===== src/rtl/mem_arb_pkg.sv =====
// Shared types for the unified-memory port arbiter (fetch vs. data port).
package mem_arb_pkg;

  typedef enum logic [1:0] {ARB_IDLE, ARB_REQ, ARB_RESP} arb_state_t;
  typedef enum logic {OWN_IF, OWN_DM} arb_owner_t;

  // Fetches are always full-word reads; this is the existing memsize word code.
  localparam logic [2:0] FETCH_SIZE = 3'b010;

endpackage


===== src/rtl/mem_arb_wdog.sv =====
// Response watchdog: counts cycles while run is high, clears on clr, flags expire at TIMEOUT.
module mem_arb_wdog #(
  parameter int unsigned TIMEOUT = 255
) (
  input  logic clk,
  input  logic reset,
  input  logic clr,
  input  logic run,
  output logic expire
);

  localparam int unsigned CNT_W = (TIMEOUT > 0) ? $clog2(TIMEOUT + 1) : 1;

  logic [CNT_W-1:0] r_cnt;

  always_ff @(posedge clk or negedge reset) begin
    if (!reset) begin
      r_cnt <= '0;
    end else if (clr) begin
      r_cnt <= '0;
    end else if (run && !expire) begin
      r_cnt <= r_cnt + CNT_W'(1);
    end
  end

  // TIMEOUT of zero disables the watchdog entirely.
  assign expire = (TIMEOUT != 0) && run && (r_cnt == CNT_W'(TIMEOUT));

endmodule


===== src/rtl/mem_port_arbiter.sv =====
// Arbitrates the fetch (IF) and data (DM) ports onto one single-ported memory, one access in flight.
// Define MEM_ARB_RR_EN for round-robin on ties; otherwise DM always beats IF.
module mem_port_arbiter
  import mem_arb_pkg::*;
#(
  parameter int unsigned XLEN    = 32,
  parameter int unsigned TIMEOUT = 255
) (
  input  logic            clk,
  input  logic            reset,
  input  logic            if_req,
  input  logic [XLEN-1:0] if_addr,
  input  logic            if_kill,
  output logic            if_gnt,
  output logic            if_rvalid,
  output logic [XLEN-1:0] if_rdata,
  output logic            if_busy,
  input  logic            dm_req,
  input  logic            dm_we,
  input  logic [2:0]      dm_size,
  input  logic [XLEN-1:0] dm_addr,
  input  logic [XLEN-1:0] dm_wdata,
  output logic            dm_gnt,
  output logic            dm_rvalid,
  output logic [XLEN-1:0] dm_rdata,
  output logic            dm_busy,
  output logic            mem_req,
  output logic            mem_we,
  output logic [2:0]      mem_size,
  output logic [XLEN-1:0] mem_addr,
  output logic [XLEN-1:0] mem_wdata,
  input  logic            mem_gnt,
  input  logic            mem_rvalid,
  input  logic [XLEN-1:0] mem_rdata,
  output logic            err
);

  arb_state_t      r_state, w_state_next;
  arb_owner_t      r_owner;
  logic            r_killed, r_err;
  logic            r_we;
  logic [2:0]      r_size;
  logic [XLEN-1:0] r_addr, r_wdata;

  logic w_if_cand, w_dm_cand, w_prefer_if, w_if_win, w_dm_win;
  logic w_busy_state, w_killed, w_expire, w_done, w_abort, w_fin, w_clr;

`ifdef MEM_ARB_RR_EN
  arb_owner_t r_last;

  // Starts at IF so that the first tie after reset goes to DM.
  always_ff @(posedge clk or negedge reset) begin
    if (!reset) begin
      r_last <= OWN_IF;
    end else if (w_if_win) begin
      r_last <= OWN_IF;
    end else if (w_dm_win) begin
      r_last <= OWN_DM;
    end
  end

  assign w_prefer_if = (r_last == OWN_DM);
`else
  assign w_prefer_if = 1'b0;
`endif

  // Outputs are gated by reset so nothing escapes while it is asserted.
  assign w_if_cand = reset && (r_state == ARB_IDLE) && if_req && !if_kill;
  assign w_dm_cand = reset && (r_state == ARB_IDLE) && dm_req;
  assign w_if_win  = w_if_cand && (!w_dm_cand || w_prefer_if);
  assign w_dm_win  = w_dm_cand && (!w_if_cand || !w_prefer_if);

  assign w_busy_state = (r_state != ARB_IDLE);
  assign w_killed     = r_killed || (if_kill && w_busy_state && (r_owner == OWN_IF));
  assign w_done       = (r_state == ARB_RESP) && mem_rvalid;
  assign w_abort      = w_expire && !w_done;
  assign w_fin        = w_done || w_abort;
  assign w_clr        = (w_state_next != r_state);

  always_comb begin
    w_state_next = r_state;
    unique case (r_state)
      ARB_IDLE: if (w_if_win || w_dm_win) w_state_next = ARB_REQ;
      ARB_REQ: begin
        if (w_expire)     w_state_next = ARB_IDLE;
        else if (mem_gnt) w_state_next = ARB_RESP;
      end
      ARB_RESP: if (w_fin) w_state_next = ARB_IDLE;
      default:  w_state_next = ARB_IDLE;
    endcase
  end

  always_ff @(posedge clk or negedge reset) begin
    if (!reset) begin
      r_state  <= ARB_IDLE;
      r_owner  <= OWN_IF;
      r_killed <= 1'b0;
      r_err    <= 1'b0;
      r_we     <= 1'b0;
      r_size   <= '0;
      r_addr   <= '0;
      r_wdata  <= '0;
    end else begin
      r_state <= w_state_next;
      if (w_dm_win) begin
        r_owner <= OWN_DM;
        r_we    <= dm_we;
        r_size  <= dm_size;
        r_addr  <= dm_addr;
        r_wdata <= dm_wdata;
      end else if (w_if_win) begin
        r_owner <= OWN_IF;
        r_we    <= 1'b0;
        r_size  <= FETCH_SIZE;
        r_addr  <= if_addr;
        r_wdata <= '0;
      end
      if (w_state_next == ARB_IDLE) begin
        r_killed <= 1'b0;
      end else if (w_killed) begin
        r_killed <= 1'b1;
      end
      if (w_abort) r_err <= 1'b1;
    end
  end

  mem_arb_wdog #(
    .TIMEOUT(TIMEOUT)
  ) u_wdog (
    .clk    (clk),
    .reset  (reset),
    .clr    (w_clr),
    .run    (w_busy_state),
    .expire (w_expire)
  );

  assign if_gnt    = w_if_win;
  assign dm_gnt    = w_dm_win;
  assign if_rvalid = reset && w_fin && (r_owner == OWN_IF) && !w_killed;
  assign dm_rvalid = reset && w_fin && (r_owner == OWN_DM);
  // Aborted transactions return zero data.
  assign if_rdata  = (if_rvalid && w_done) ? mem_rdata : '0;
  assign dm_rdata  = (dm_rvalid && w_done) ? mem_rdata : '0;
  assign if_busy   = reset && if_req && !if_rvalid;
  assign dm_busy   = reset && dm_req && !dm_rvalid;

  assign mem_req   = reset && (r_state == ARB_REQ) && !w_expire;
  assign mem_we    = r_we;
  assign mem_size  = r_size;
  assign mem_addr  = r_addr;
  assign mem_wdata = r_wdata;
  assign err       = r_err;

endmodule


===== config.mk =====
export PLATFORM = ihp-sg13g2
export DESIGN_NAME = mem_port_arbiter
export DESIGN_NICKNAME = d
export VERILOG_FILES = /design/src/rtl/mem_arb_pkg.sv /design/src/rtl/mem_arb_wdog.sv /design/src/rtl/mem_port_arbiter.sv
export SDC_FILE = /design/constraint.sdc
export NUM_CORES = 1
export LEC_CHECK = 0
export BUFFER_PORTS_ARGS = -buffer_cell sg13g2_buf_2
export CORE_AREA = 17 17 156 159
export DETAILED_ROUTE_END_ITERATION = 10
export DIE_AREA = 0 0 173 176
export PLACE_DENSITY_LB_ADDON = 0.1
export SYNTH_ARGS = -nofsm -noshare
export SYNTH_HDL_FRONTEND = slang
export SYNTH_SLANG_ARGS = --single-unit

===== constraint.sdc =====
create_clock -name clk -period 1.52 [get_ports clk]
set_clock_uncertainty 0.1 [all_clocks]
set_input_delay 0.228 -clock clk [delete_from_list [all_inputs] [get_ports clk]]
set_output_delay 0.228 -clock clk [all_outputs]
set_load 0.02 [all_outputs]

===== ihp-sg13g2_excerpts/config.mk =====
# From ihp-sg13g2/config.mk (excerpt)
# A value set with ?= is a default, which the design's own settings replace.
export DONT_USE_CELLS += \
sg13g2_lgcp_1 \
sg13g2_sighold \
sg13g2_slgcp_1 \
sg13g2_dfrbp_2
export MIN_ROUTING_LAYER    ?= Metal2
export MAX_ROUTING_LAYER    ?= Metal5

===== ihp-sg13g2_excerpts/tech.lef =====
# From ihp-sg13g2/lef/sg13g2_tech.lef (excerpt)
LAYER Metal2
  TYPE ROUTING ;
  DIRECTION VERTICAL ;
  PITCH 0.48 ;
  WIDTH 0.20 ;
END Metal2
LAYER Metal3
  TYPE ROUTING ;
  DIRECTION HORIZONTAL ;
  PITCH 0.42 ;
  WIDTH 0.20 ;
END Metal3
LAYER Metal4
  TYPE ROUTING ;
  DIRECTION VERTICAL ;
  PITCH 0.48 ;
  WIDTH 0.20 ;
END Metal4
LAYER Metal5
  TYPE ROUTING ;
  DIRECTION HORIZONTAL ;
  PITCH 0.42 ;
  WIDTH 0.20 ;
END Metal5
# From ihp-sg13g2/lef/sg13g2_stdcell.lef (excerpt)
SITE CoreSite
  CLASS CORE ;
  SIZE 0.48 BY 3.78 ;
END CoreSite

===== ihp-sg13g2_excerpts/setRC.tcl =====
# From ihp-sg13g2/setRC.tcl (excerpt)
# Resistance in kohm and capacitance in pF, per um of wire. Final timing uses extracted values instead.
set_layer_rc -layer Metal2 -resistance 2.53519E-03 -capacitance 1.69121E-04
set_layer_rc -layer Metal3 -resistance 1.54329E-03 -capacitance 1.82832E-04
set_layer_rc -layer Metal4 -resistance 6.31424E-04 -capacitance 1.66454E-04
set_layer_rc -layer Metal5 -resistance 6.84051E-04 -capacitance 8.57431E-05
set_wire_rc -signal -resistance 2.07259E-03 -capacitance 1.73072E-04
set_wire_rc -clock -resistance 2.48603E-03 -capacitance 1.44812E-04

===== ihp-sg13g2_excerpts/cells.lib =====
/* Parts of the Liberty data used for synthesis and timing (excerpt, values as in the source).
   Cells: for some kinds of gate, the type with the most total area after synthesis of the first
   run. It also covers part of the worst setup path after synthesis of the first run. Some of that
   path's arcs have their delay table, in full. Everything else is left out. */
/* ihp-sg13g2/lib/sg13g2_stdcell_typ_1p20V_25C.lib */
library (sg13g2_stdcell_typ_1p20V_25C) {
  delay_model : table_lookup;
  capacitive_load_unit (1,pf);
  leakage_power_unit : "1pW";
  time_unit : "1ns";
  voltage_unit : "1V";
  input_threshold_pct_fall : 50;
  input_threshold_pct_rise : 50;
  nom_temperature : 25;
  nom_voltage : 1.2;
  output_threshold_pct_fall : 50;
  output_threshold_pct_rise : 50;
  slew_lower_threshold_pct_fall : 20;
  slew_lower_threshold_pct_rise : 20;
  slew_upper_threshold_pct_fall : 80;
  slew_upper_threshold_pct_rise : 80;
  operating_conditions (sg13g2_stdcell_typ_1p20V_25C) {
    process : 1;
    temperature : 25;
    voltage : 1.2;
  }
  lu_table_template (TIMING_DELAY_7x7ds1) {
    variable_1 : input_net_transition;
    variable_2 : total_output_net_capacitance;
  }
  cell (sg13g2_and2_1) {
    area : 9.072;
    cell_leakage_power : 137.61;
    pin (X) {
      direction : "output";
      function : "(A*B)";
      max_capacitance : 0.3;
    }
    pin (A) {
      direction : "input";
      capacitance : 0.00254256;
    }
    pin (B) {
      direction : "input";
      capacitance : 0.00253612;
    }
  }
  cell (sg13g2_dfrbpq_1) {
    area : 48.9888;
    cell_leakage_power : 510.516;
    pin (Q) {
      direction : "output";
      function : "IQ";
      max_capacitance : 0.3;
      timing () {
        related_pin : "CLK";
        timing_sense : non_unate;
        timing_type : rising_edge;
        cell_rise (TIMING_DELAY_7x7ds1) {
          index_1 ("0.0186, 0.0966, 0.174, 0.3294, 0.6408, 1.263, 2.5074");
          index_2 ("0.001, 0.0234, 0.039, 0.0648, 0.108, 0.18, 0.3");
          values ( \
            "0.156312, 0.221556, 0.264872, 0.336742, 0.456284, 0.655461, 0.98727", \
            "0.193883, 0.259702, 0.303134, 0.374646, 0.494267, 0.693571, 1.02603", \
            "0.219552, 0.28525, 0.328671, 0.400172, 0.519756, 0.718981, 1.05283", \
            "0.258003, 0.323679, 0.367198, 0.438686, 0.558207, 0.75734, 1.0894", \
            "0.313349, 0.378983, 0.422406, 0.494019, 0.613563, 0.812697, 1.14462", \
            "0.389671, 0.455303, 0.498808, 0.570266, 0.689911, 0.889149, 1.22102", \
            "0.492522, 0.55849, 0.601935, 0.673454, 0.793027, 0.992345, 1.32417" \
          );
        }
      }
    }
    pin (CLK) {
      direction : "input";
      capacitance : 0.00276968;
    }
    pin (D) {
      direction : "input";
      capacitance : 0.00141962;
    }
    pin (RESET_B) {
      direction : "input";
      capacitance : 0.00508666;
    }
    ff (IQ,IQN) {
      clear : "RESET_B'";
      clocked_on : "CLK";
      next_state : "D";
    }
  }
  cell (sg13g2_nand2b_2) {
    area : 14.5152;
    pin (Y) {
      direction : "output";
      function : "!(!A_N*B)";
      max_capacitance : 0.6;
      timing () {
        related_pin : "A_N";
        timing_sense : positive_unate;
        timing_type : combinational;
        cell_fall (TIMING_DELAY_7x7ds1) {
          index_1 ("0.0186, 0.0966, 0.174, 0.3294, 0.6408, 1.263, 2.5074");
          index_2 ("0.001, 0.0468, 0.078, 0.1296, 0.216, 0.36, 0.6");
          values ( \
            "0.0842136, 0.188233, 0.254974, 0.364938, 0.548765, 0.855287, 1.36588", \
            "0.122387, 0.226631, 0.293458, 0.40356, 0.587554, 0.894106, 1.40512", \
            "0.148539, 0.254066, 0.320917, 0.431082, 0.615266, 0.92166, 1.43262", \
            "0.18721, 0.295218, 0.362141, 0.472347, 0.656424, 0.963047, 1.47398", \
            "0.240283, 0.354225, 0.421262, 0.53126, 0.715459, 1.02227, 1.53309", \
            "0.305728, 0.43165, 0.497936, 0.608675, 0.79228, 1.09934, 1.60973", \
            "0.386684, 0.53154, 0.601177, 0.71073, 0.894434, 1.20021, 1.71059" \
          );
        }
      }
    }
    pin (A_N) {
      direction : "input";
      capacitance : 0.00219968;
    }
    pin (B) {
      direction : "input";
      capacitance : 0.00561566;
    }
  }
  cell (sg13g2_nand3_1) {
    area : 9.072;
    cell_leakage_power : 87.1848;
    pin (Y) {
      direction : "output";
      function : "!(A*B*C)";
      max_capacitance : 0.3;
    }
    pin (A) {
      direction : "input";
      capacitance : 0.00287977;
    }
    pin (B) {
      direction : "input";
      capacitance : 0.00300949;
    }
    pin (C) {
      direction : "input";
      capacitance : 0.00297917;
    }
  }
  cell (sg13g2_o21ai_1) {
    area : 9.072;
    pin (Y) {
      direction : "output";
      function : "!((A1+A2)*B1)";
      max_capacitance : 0.3;
      timing () {
        related_pin : "A2";
        timing_sense : negative_unate;
        timing_type : combinational;
        cell_rise (TIMING_DELAY_7x7ds1) {
          index_1 ("0.0186, 0.0966, 0.174, 0.3294, 0.6408, 1.263, 2.5074");
          index_2 ("0.001, 0.0234, 0.039, 0.0648, 0.108, 0.18, 0.3");
          values ( \
            "0.0584838, 0.216364, 0.323736, 0.501108, 0.797254, 1.29094, 2.11355", \
            "0.0878974, 0.251992, 0.359716, 0.537206, 0.834034, 1.32767, 2.1505", \
            "0.108542, 0.286795, 0.394957, 0.572486, 0.869307, 1.3633, 2.186", \
            "0.138326, 0.351492, 0.466028, 0.646014, 0.942668, 1.43697, 2.25916", \
            "0.182284, 0.454787, 0.590403, 0.787454, 1.09313, 1.58775, 2.4096", \
            "0.246029, 0.602823, 0.773941, 1.01491, 1.36082, 1.8818, 2.7062", \
            "0.341258, 0.812032, 1.03885, 1.34698, 1.78162, 2.39048, 3.28783" \
          );
        }
      }
    }
    pin (A1) {
      direction : "input";
      capacitance : 0.00337155;
    }
    pin (A2) {
      direction : "input";
      capacitance : 0.0033406;
    }
    pin (B1) {
      direction : "input";
      capacitance : 0.00320963;
    }
  }
}

; ---- After elaboration in Yosys (flattened, before gate mapping)
; Index checks and enable logic that the tools add are counted.
[word_totals]
regBits = 81
inputBits = 139
output_inout_bits = 140
word_cells = 74
[classes]
n_addsub = 1
n_eq_ne = 4
mux = 20
bitwise = 1
reduce_logical = 39
[op_table]
columns = op, n
row1 = $mux 32, 6
row2 = $logic_and 1x1->1, 23
row3 = $mux 8, 2
row4 = $add 8x1->8 const B, 1
row5 = $eq 8x8->1 const B, 1
row6 = $mux 2, 4
row7 = $reduce_bool 2->1, 4
row8 = $logic_not 1->1, 7
row9 = $mux 3, 2
row10 = $pmux 2 s3, 1
row11 = $mux 1, 5
row12 = $logic_not 2->1, 2
row13 = $logic_or 1x1->1, 3
row14 = $eq 2x1->1 const B, 1
row15 = $eq 2x2->1 const B, 1
row16 = $ne 2x2->1, 1
row17 = $not 1->1, 1

; ---- Logic depth before layout (Yosys ltp)
; Gate-level depths: netlist of the first run.
[depth]
ltp_word = 10
mapped_depth = 8
ltp_nobuf = 5

; ---- Modules after synthesis
; A second synthesis of the first run with hierarchy kept.
[unflattened]
hier_cells = 454
hier_area_um2 = 7622.3
[by_module_without_submodules]
columns = mod, instances, cells_per_inst, area_per_inst_um2, seq_area_each_um2
row1 = mem_port_arbiter, 1, 409, 6851.1, 3576.2
row2 = mem_arb_wdog, 1, 45, 771.1, 391.9

; ---- Least setup slack after synthesis of the first run
; OpenSTA, ideal clock, no wires.
[synth_timing]
kind = register to output
startpoint = register u_wdog.r_cnt[3]
endpoint = output port dm_rvalid
t_arrival_ps = 954
t_required_ps = 1192
setup_slack_ps = 238
stages_incl_launch_ff = 5
n_path_buf = 0
cell_sequence = dfrbpq_1 > nand4_1 > nand2b_2 > o21ai_1 > nor2b_1
[synth_between]
elab_chain_cells = 6
[synth_lines]
columns = item, line_no
row1 = from (decl), mem_arb_wdog.sv:14  ; logic [CNT_W-1:0] r_cnt;
row2 = from (signal assigned), mem_arb_wdog.sv:22  ; r_cnt <= r_cnt + CNT_W'(1);
row3 = $eq 8x8->1, mem_arb_wdog.sv:27  ; assign expire = (TIMEOUT != 0) && run && (r_cnt == CNT_W'(TIMEOUT));
row4 = $logic_and 1x1->1, mem_arb_wdog.sv:27
row5 = $logic_and 1x1->1, mem_port_arbiter.sv:76  ; assign w_abort = w_expire && !w_done;
row6 = $logic_or 1x1->1, mem_port_arbiter.sv:77  ; assign w_fin = w_done || w_abort;
row7 = $logic_and 1x1->1 (2 in series), mem_port_arbiter.sv:140  ; assign dm_rvalid = reset && w_fin && (r_owner == OWN_DM);
row8 = to (decl), mem_port_arbiter.sv:24  ; output logic dm_rvalid,
; No other way between the ends.

; ---- Final worst setup path of the first run
[layout_timing]
startpoint = register r_state[0]
endpoint = output port if_rdata[0]
[layout_between]
elab_chain_cells = 10
elab_cells_between_ends = 16
classes_between = eq/ne (1) / mux (1) / reduce/logical (14)
[layout_lines]
columns = item, line_no
row1 = from (decl), mem_port_arbiter.sv:38  ; arb_state_t r_state, w_state_next;
row2 = from (signal assigned), mem_port_arbiter.sv:104  ; r_state <= w_state_next;
row3 = $eq 2x2->1, mem_port_arbiter.sv:75  ; assign w_done = (r_state == ARB_RESP) && mem_rvalid;
row4 = $logic_and 1x1->1, mem_port_arbiter.sv:75
row5 = $logic_not 1->1, mem_port_arbiter.sv:76
row6 = $logic_and 1x1->1, mem_port_arbiter.sv:76
row7 = $logic_or 1x1->1, mem_port_arbiter.sv:77
row8 = $logic_and 1x1->1 (3 in series), mem_port_arbiter.sv:139  ; assign if_rvalid = reset && w_fin && (r_owner == OWN_IF) && !w_killed;
row9 = $logic_and 1x1->1 (*), mem_port_arbiter.sv:142  ; assign if_rdata = (if_rvalid && w_done) ? mem_rdata : '0;
row10 = $mux 32 (*), mem_port_arbiter.sv:142
row11 = to (decl), mem_port_arbiter.sv:16  ; output logic [XLEN-1:0] if_rdata,
; Mark *: on every way between the ends. The rest lies on a longest branch, timed or not.

; ---- The excerpt's cells in the synthesized netlist of the first run
[synth_cell_usage]
columns = cell_type, n, total_area_um2
row1 = dfrbpq_1, 81, 3968.1
row2 = nand3_1, 105, 952.6
row3 = and2_1, 71, 644.1
row4 = o21ai_1, 44, 399.2
row5 = nand2b_2, 1, 14.5
row6 = types not in the excerpt (23), 195, 1567.6
row7 = total, 497, 7546.1

; ---- Worst setup path after synthesis of the first run, arc by arc
; OpenSTA, ideal clock, no wires.
[synth_launch]
kind = register to output
launch_clk_at_ns = 0.0000
[synth_path_arcs]
columns = cell_type, pins, edges, input_transition_ns, fanout, output_load_pF, arc_delay_ns
row1 = dfrbpq_1, CLK->Q, rise->rise, 0.0000, 5, 0.0149, 0.1877
row2 = nand4_1, C->Y, rise->fall, 0.0705, 5, 0.0139, 0.2004
row3 = nand2b_2, A_N->Y, fall->fall, 0.1867, 6, 0.0172, 0.1890
row4 = o21ai_1, A2->Y, fall->rise, 0.0678, 4, 0.0107, 0.1469
row5 = nor2b_1, B_N->Y, rise->rise, 0.1444, 1, 0.0200, 0.2304
[synth_path_end]
t_arrival_ns = 0.9544
t_required_ns = 1.1920
setup_slack_ns = 0.2376

==> results of run 1 <==
[power breakdown]
group / switching (mW) / internal (mW)
Combinational: 1.28 / 0.988
Clock: 0.720 / 1.60
Sequential: 0.296 / 4.01
Total: 2.30 / 6.60
[cells in the final DEF (no fill, tap or decap), types with 2 or more instances in the layout]
cell,synthesis,layout
buf_2,21,239
nand3_1,105,105
dfrbpq_1,81,77
nand2_1,68,67
buf_8,0,67
buf_1,13,63
inv_1,43,58
and2_1,71,56
o21ai_1,44,44
buf_16,0,20
and2_2,0,15
dlygate4sd3_1,0,9
a21oi_1,7,7
nor2b_1,7,6
nor2_1,4,4
a21o_1,4,4
dfrbpq_2,0,4
nor2_2,3,3
and3_1,3,3
nor3_1,3,3
a221oi_1,3,3
nand4_1,2,2
or2_1,2,2
buf_4,3,2
[final cells by class]
type,instances,area share (%)
timing repair buffer,383,35.9
inverter,45,2.00
clock buffer,17,5.93
clock inverter,15,0.646
multi-input combinational,334,24.0
sequential,81,31.5
[tightest hold or removal path, delay by kind of cell]
| kind | cells | cell delay, ps |
|---|---|---|
| AOI/OAI and AO/OA | 1 | 50 |
| buffers and inverters | 2 | 90 |
[metrics by stage]
step | hold WS [ps] | setup WS, ps | power [mW] | util [%] | area, sq um
CTS | 0.140 | -83.3 | 8.90 | 61.7 | 12000
global route | 2.50 | -187 | 9.30 | 65.1 | 12600
detailed placement | 177 | -40.9 | 6.48 | 53.5 | 10400
floorplan | 161 | 238 | 5.39 | - | 7550
finish | 11.1 | -117 | 8.90 | 65.1 | 12600
global placement | 176 | 100 | 6.46 | 53.4 | 10400
[timing repair]
item / CTS / global route
pin swaps: 35 / 31
cloned: 0 / 0
hold buffers: 4 / 5
setup buffers: 19 / 8
endpoints found under the hold margin: 4 / 5
endpoints found under the setup margin: 69 / 92
resized for setup: 48 / 61
[cell families after synthesis]
kind of cell	Yosys count	share of synthesized area [%]
and+or+nand+nor	271	31.4
AOI/OAI and AO/OA	59	7.53
buffers and inverters	82	7.65
xor gates and xnor gates	2	0.385
muxes	2	0.505
DFF	81	52.6
[how the worst max path moves through the flow]
stage / start / endpoint
6_report: r_state[0]$_DFF_PN0_ / if_rdata[0]
5_1_grt: r_state[0]$_DFF_PN0_ / if_rdata[0]
4_1_cts: u_wdog.r_cnt[4]$_DFFE_PN0P_ / dm_rvalid
3_5_place_dp: r_state[1]$_DFF_PN0_ / dm_rdata[27]
3_3_place_gp: if_req / mem_addr[5]$_DFFE_PN0P_
2_1_floorplan: u_wdog.r_cnt[3]$_DFFE_PN0P_ / dm_rvalid
[routing by layer]
| layer | vias to the layer above | global-route usage (%) | wire, um |
|---|---|---|---|
| Metal3 | 105 | 16.2 | 10700 |
| Metal2 | 2157 | 24.7 | 13700 |
| Metal1 | 2440 | - | - |
| Metal5 | - | 0 | 0 |
| Metal4 | 0 | 0 | 926 |
[sequential cells by signal, summed over array words and instances (netlist names)]
| signal | count |
|---|---|
| err | 1 |
| mem_addr | 32 |
| mem_size | 3 |
| mem_wdata | 32 |
| mem_we | 1 |
| r_killed | 1 |
| r_owner | 1 |
| r_state | 2 |
| u_wdog.r_cnt | 8 |
==> impl_metrics.json, run 1 <==
{
  "root_buffer": "buf_8",
  "setup_ws_ps": -117,
  "p_leak_nw": 562,
  "vias": 4702,
  "critPathBufInv": 3,
  "cp_max_fo": 8,
  "ys_warn_count": 1,
  "finalNonFillerCells": 875,
  "synthCells": 497,
  "cp_slowest_cell": "dfrbpq_2",
  "initial_core_util_pct": 38.9,
  "area_growth_syn_to_layout_pct": 67.4,
  "grt_max_degree": 17,
  "place_congestion": 0.643,
  "fin_nets": 1001,
  "antenna_found_initial": 0,
  "syn-num-nets": 636,
  "fp-row-count": 37,
  "ys.flop_type": "dfrbpq_1",
  "reg2reg_from": "r_state[0]$_DFF_PN0_",
  "cp.depth": 7,
  "hp-start": "dm_wdata[12]",
  "critPathMaxStageDelay_ps": 190,
  "failed_checks": "fanout limit, setup timing",
  "r2r_slack_ps": 120,
  "dpl.hpwl_mm": 18.6,
  "fillers": 933,
  "port_buffers": 278,
  "yosysMostFrequentCell": "nand3_1",
  "finalHoldViolations": 0,
  "rsz0062_at_grt": "yes",
  "dp_cells": 810,
  "vias_per_cell": 5.37,
  "crit_chain": "o21ai_1 > nand3_1 > nor2_2 > buf_8 > buf_16 > and2_1 > buf_8",
  "fmax_mhz": 611,
  "die-area_sq_um": 30400,
  "pin_count": 279,
  "ys_top_cells_by_area": "dfrbpq_1 (53%), nand3_1 (13%), and2_1 (8.5%)",
  "hold_end": "mem_wdata[12]$_DFFE_PN0P_",
  "drc": 0,
  "die_x_um": 173,
  "drv_fanout": 1,
  "clk_latency_ps": 290,
  "synth_area_sq_um": 7550,
  "seq_area_frac_synth_pct": 52.6,
  "cts_tree": "done",
  "ant_nets": 0,
  "hold_path.class": "primary input to flop",
  "fin_crit_ps": 1640,
  "relSlewSlack_pct": 83.2,
  "fin_setup_tns_ps": -2700,
  "finalWirelength_mm": 25.4,
  "max_cap_violations": 0,
  "diodes": 0,
  "criticalPathCategory": "flop to output pin",
  "multi_input_area_sq_um": 3040,
  "cts-buffers-inserted": 17,
  "power_density_nw_per_um2": 704,
  "fin_crit_sh_pct": 108,
  "crit_path_end_kind": "output pin",
  "path_delay_family": "simple AND/OR/NAND/NOR gates",
  "cts_sinks": 81,
  "drive_gt1_share_pct": 40.9,
  "critPathLaunchType": "flop",
  "path_clk_slew_ps": 30,
  "yosys.cell_types.count": 28,
  "grt_remaining_overflow": 0,
  "synth_top_cell_by_area": "dfrbpq_1",
  "regArea_sq_um": 3980,
  "firstDrtPassIters": 4,
  "grt_use_total_pct": 9.96,
  "dr.first_iter.drc_count": 255,
  "cp.arrival_ps": 1310,
  "ys_top_cells_by_count": "nand3_1 (105), dfrbpq_1 (81), and2_1 (71)",
  "worstPathRequired_ps": 1190,
  "reg2regPathDepth": 6,
  "finalMaxSlewViolations": 0,
  "design.core.area_sq_um": 19400,
  "cts_buffer_depth": 2,
  "syn_avg_cell_area_sq_um": 15.2,
  "finalSetupViolCount": 42,
  "wl_per_cell_um": 29.0,
  "r2r-end": "u_wdog.r_cnt[2]$_DFFE_PN0P_",
  "ys_seq_elements": 81,
  "tap_cells": 0,
  "yosys.area.top_type_share_pct": 52.6,
  "status": "finished, violations left",
  "h-tree-depth": 4,
  "grt_pass1_wl_mm": 34.4,
  "fp.dieH_um": 176,
  "grt_pass1_vias": 4810,
  "crit_top_cell": "buf_8",
  "hold_path_depth": 3,
  "ir_drop_v": 0.0251,
  "tightest_slew_ps": 421
}
Note: power is estimated with default switching activity, not from simulation.
==> inputs of run 2 (changes only) <==
--- a/config.mk
+++ b/config.mk
@@ -5,10 +5,11 @@
 export SDC_FILE = /design/constraint.sdc
 export NUM_CORES = 1
 export LEC_CHECK = 0
-export BUFFER_PORTS_ARGS = -buffer_cell sg13g2_buf_2
 export CORE_AREA = 17 17 156 159
+export CTS_BUF_LIST = sg13g2_buf_2
 export DETAILED_ROUTE_END_ITERATION = 10
 export DIE_AREA = 0 0 173 176
+export DONT_BUFFER_PORTS = 1
 export PLACE_DENSITY_LB_ADDON = 0.1
 export SYNTH_ARGS = -nofsm -noshare
 export SYNTH_HDL_FRONTEND = slang
==> run 2 against run 1 <==
- the flow finishes with violations (hold timing, fanout limit, setup timing)
- wire length shrank 12%
- register-to-register slack better by 20 ps
- setup slack gained 30 ps
- worst hold slack worse by 120 ps
- largest cell class is now registers
- highest routed layer is now Metal5
==> impl_metrics.json, run 2 (synthesis gave the netlist of run 1 again) <==
{
  "status": "finished, violations left",
  "failed_checks": "hold timing, fanout limit, setup timing",
  "design.core.area_sq_um": 19400,
  "clk_latency_ps": 330,
  "cts_tree": "done",
  "fp.dieH_um": 176,
  "tap_cells": 0,
  "grt_remaining_overflow": 0,
  "fin_crit_ps": 1610,
  "fin_nets": 811,
  "ant_nets": 0,
  "rsz0062_at_grt": "yes",
  "cts_buffer_depth": 2,
  "root_buffer": "buf_2",
  "vias_per_cell": 5.96,
  "finalMaxSlewViolations": 0,
  "criticalPathCategory": "flop to output pin",
  "critPathLaunchType": "flop",
  "firstDrtPassIters": 4,
  "drive_gt1_share_pct": 22.6,
  "place_congestion": 0.647,
  "cp_slowest_cell": "dfrbpq_2",
  "grt_use_total_pct": 9.63,
  "layout_common_cells": "nand3_1 (105), dlygate4sd3_1 (105), dfrbpq_1 (76)",
  "h-tree-depth": 4,
  "drv_fanout": 1,
  "path_clk_slew_ps": 70,
  "p_leak_nw": 649,
  "dpl.hpwl_mm": 15.6,
  "crit_path_end_kind": "output pin",
  "post-place-ws_ps": 102,
  "max_cap_violations": 0,
  "dr.first_iter.drc_count": 208,
  "crit_chain": "buf_2 > buf_1 > nor2b_2 > nand2_2 > nor2_2 > buf_8 > buf_16 > and2_2",
  "finalHoldViolations": 81,
  "cp_max_fo": 8,
  "worstPathRequired_ps": 1190,
  "relSlewSlack_pct": 91.2,
  "ir_drop_v": 0.00639,
  "setup_ws_ps": -87.6,
  "r2r_slack_ps": 140,
  "diodes": 0,
  "critPathBufInv": 4,
  "cts-buffers-inserted": 17,
  "hold_path.class": "primary input to async pin",
  "whs_ps": -107,
  "finalWirelength_mm": 22.2,
  "pin_count": 279,
  "cp.arrival_ps": 1280,
  "initial_core_util_pct": 38.9,
  "fin_util_pct": 53.7,
  "cts_sinks": 81,
  "fin_crit_sh_pct": 106,
  "grt_pass1_wl_mm": 32.8,
  "fmax_mhz": 622,
  "power_density_nw_per_um2": 657,
  "port_buffers": 0,
  "die-area_sq_um": 30400,
  "dp_cells": 519,
  "crit_start": "r_state[0]$_DFF_PN0_",
  "power_mw": 6.85,
  "vias": 4084,
  "r2r-end": "r_killed$_DFFE_PN0P_",
  "path_delay_family": "simple AND/OR/NAND/NOR gates",
  "fp-row-count": 37,
  "reg2reg_from": "r_state[0]$_DFF_PN0_",
  "critPathMaxStageDelay_ps": 210,
  "finalNonFillerCells": 685,
  "wl_per_cell_um": 32.4,
  "drc": 0,
  "grt_pass1_vias": 4231,
  "die_x_um": 173,
  "tightest_slew_ps": 221,
  "ctsHoldBuffers": 105,
  "reg2regPathDepth": 13,
  "grt_max_degree": 90,
  "antenna_found_initial": 0,
  "finalSetupViolCount": 66,
  "area_growth_syn_to_layout_pct": 38.1
}
run 2: cell types whose count changed in the layout (fill, tap and decap cells not counted), sizes merged:
cell	delta
buf	-286
dlygate4sd3	+96
run 2: routing by layer:
metal   wire length, um  track usage (%)  up-vias
Metal5                7                0        -
Metal4              301                0        3
Metal3            10000             15.3       64
Metal2            11900             24.5     1963
Metal1                -                -     2054
run 2: repair_timing:
item,4_1_cts,5_1_grt
setup buffers,32,5
endpoints found under the setup margin,70,145
resized for setup,100,24
pin swaps,62,15
endpoints found under the hold margin,154,81
run 2: stage by stage:
step	setup TNS [ps]	hold WS, ps	cell area, sq um
floorplan	0	161	7550
global placement	0	177	7830
detailed placement	0	188	7830
CTS	-5260	-106	10400
global route	-13920	-152	10400
finish	-3180	-107	10400
run 2: final cells by class:
type | instances | area, sq um
timing repair buffer | 193 | 2810
inverter | 45 | 252
multi-input combinational | 334 | 3150
sequential | 81 | 3980
clock buffer | 17 | 154
clock inverter | 15 | 81.6
fill | 1072 | 8980
run 2: how the worst max path moves through the flow:
stage	endpoint	slack, ps	depth (start not counted)
floorplan	dm_rvalid	240	4
global placement	dm_rdata[23]	110	6
detailed placement	dm_rdata[27]	100	6
CTS	if_rdata[13]	-130	6
global route	if_rdata[22]	-240	8
finish	if_rdata[13]	-90	8
run 2: worst register-to-register path: cells and delay by family (launching register included):
kind,cells,stage delay [ps]
AOI/OAI and AO/OA,2,170
buffers and inverters,9,620
DFF,1,210
and+or+nand+nor,2,170
run 2: power breakdown:
part | total [mW] | internal, mW | switching [mW]
combinational | 1.24 | 0.672 | 0.566
clock | 0.766 | 0.248 | 0.517
sequential | 4.85 | 3.98 | 0.863
total | 6.85 | 4.90 | 1.95
==> inputs of run 3 (changes only) <==
--- a/config.mk
+++ b/config.mk
@@ -7,6 +7,7 @@
 export LEC_CHECK = 0
 export CORE_AREA = 17 17 156 159
 export CTS_BUF_LIST = sg13g2_buf_2
+export CTS_CLUSTER_DIAMETER = 30
 export DETAILED_ROUTE_END_ITERATION = 10
 export DIE_AREA = 0 0 173 176
 export DONT_BUFFER_PORTS = 1
==> constraint.sdc (replaced) <==
create_clock -name clk -period 1.7 [get_ports clk]
set_clock_uncertainty 0.1 [all_clocks]
set_input_delay 0.255 -clock clk [delete_from_list [all_inputs] [get_ports clk]]
set_output_delay 0.255 -clock clk [all_outputs]
set_load 0.02 [all_outputs]
==> run 3 against run 2 <==
- the run ends with fanout limit unresolved
- clock power shrank 10%
- largest power group unchanged
- setup slack improved by 96 ps
- die area unchanged
- total power is 9.1% lower
- critical endpoint is now dm_rdata[11]
- global-route usage decreased by 0.54 points
- via count fell by 0.88%
- first-iteration DRC count down 5.3%
- combinational power shrank 4%
- utilization fell by 1.7 points
- non-clock buffer count decreased by 15
- sequential power down 10%
- final cell count shrank 2.2%
==> impl_metrics.json, run 3 (synthesis gave the netlist of run 1 again) <==
{
  "status": "finished, violations left",
  "failed_checks": "fanout limit",
  "firstDrtPassIters": 4,
  "dr_wl_metal4_um": 253,
  "die-area_sq_um": 30400,
  "crit_path_end_kind": "output pin",
  "finalMaxSlewViolations": 0,
  "vias_per_cell": 6.04,
  "power_density_nw_per_um2": 616,
  "diodes": 0,
  "fin_crit_ps": 1690,
  "hold_path.class": "primary input to flop",
  "fin_crit_sh_pct": 99.5,
  "relSlewSlack_pct": 85.4,
  "antenna_found_initial": 0,
  "hp-start": "reset",
  "place_congestion": 0.647,
  "place_area_sq_um": 7690,
  "fp-row-count": 37,
  "path_clk_slew_ps": 70,
  "grt_use_total_pct": 9.10,
  "wl_per_cell_um": 32.3,
  "grt_pass1_wl_mm": 31.1,
  "ant_nets": 0,
  "dpl.hpwl_mm": 15.5,
  "cp_max_fo": 5,
  "crit_start": "r_state[0]$_DFF_PN0_",
  "finalHoldViolations": 0,
  "ir_drop_v": 0.00855,
  "port_buffers": 0,
  "vias": 4048,
  "clk_latency_ps": 330,
  "setup_ws_ps": 8.17,
  "area_growth_syn_to_layout_pct": 33.8,
  "tightest_slew_ps": 366,
  "fp.dieH_um": 176,
  "drv_fanout": 2,
  "dp_cells": 512,
  "cts_tree": "done",
  "rsz0062_at_grt": "yes",
  "grt_pass1_vias": 4087,
  "design.core.area_sq_um": 19400,
  "metal2Wirelength_mm": 11.9,
  "worstPathRequired_ps": 1340,
  "criticalPathCategory": "flop to output pin",
  "layout_common_cells": "nand3_1 (105), dlygate4sd3_1 (103), dfrbpq_1 (79)",
  "cts_sinks": 81,
  "finalSetupViolCount": 0,
  "fin_util_pct": 52.1,
  "cts_buffer_depth": 2,
  "die_x_um": 173,
  "post-place-ws_ps": 116,
  "whs_ps": 34.8,
  "cp.arrival_ps": 1340,
  "dr.first_iter.drc_count": 197,
  "power_mw": 6.22,
  "pin_count": 279,
  "fin_nets": 796,
  "cts-buffers-inserted": 17,
  "root_buffer": "buf_2",
  "wl_metal3_mm": 9.54,
  "reg2reg_from": "r_state[1]$_DFF_PN0_",
  "layout_commonest_cell": "nand3_1",
  "tap_cells": 0,
  "drc": 0,
  "finalWirelength_mm": 21.7,
  "fmax_mhz": 591,
  "critPathLaunchType": "flop",
  "fin_setup_tns_ps": 0,
  "drive_gt1_share_pct": 16.4,
  "grt_remaining_overflow": 0,
  "initial_core_util_pct": 38.9,
  "max_cap_violations": 0,
  "grt_max_degree": 90,
  "fin_area_sq_um": 10100,
  "h-tree-depth": 4,
  "p_leak_nw": 663,
  "finalNonFillerCells": 670
}
[run 3: routing by layer]
metal	vias up	global-route usage, %	part of all wire (%)
Metal5	-	0	0
Metal2	1958	23.1	55
Metal3	66	14.3	44
Metal1	2024	-	-
Metal4	0	0.196	1.2
[run 3: worst max-delay path: stages, from the launching register on]
cell and delay, ps:
dfrbpq_2 220, buf_1 80, nor2b_2 80, nand2_2 100, nor2_2 190, buf_1 160
and2_1 180
[run 3: worst paths after layout]
check	end	slack, ps	cells past startpoint
worst min-delay path	u_wdog.r_cnt[6]$_DFFE_PN0P_	30	2
min in group asynchronous	mem_wdata[21]$_DFFE_PN0P_	90	1
worst min register to register	u_wdog.r_cnt[7]$_DFFE_PN0P_	200	2
worst max register to register	mem_addr[31]$_DFFE_PN0P_	110	8
worst max-delay path	dm_rdata[11]	8	6
max in group asynchronous	mem_addr[25]$_DFFE_PN0P_	1350	1
[run 3: what timing repair did]
item	in CTS	in global routing
hold endpoints to repair	149	85
gates resized for setup	24	59
setup endpoints to repair	61	77
setup buffers	13	9
pin swaps	13	45
hold buffers	101	3
[run 3: layout make-up]
cell class              instances  area (sq um)
clock buffers                  17           154
clock inverters                15          81.6
fillers                      1077          9300
inverters                      45           252
multi-input cells             334          3120
flip-flops and latches         81          3970
repair buffers                178          2520
[run 3: power by group]
group,switching (mW),internal (mW)
Sequential,0.787,3.56
Combinational,0.515,0.676
Clock,0.463,0.222
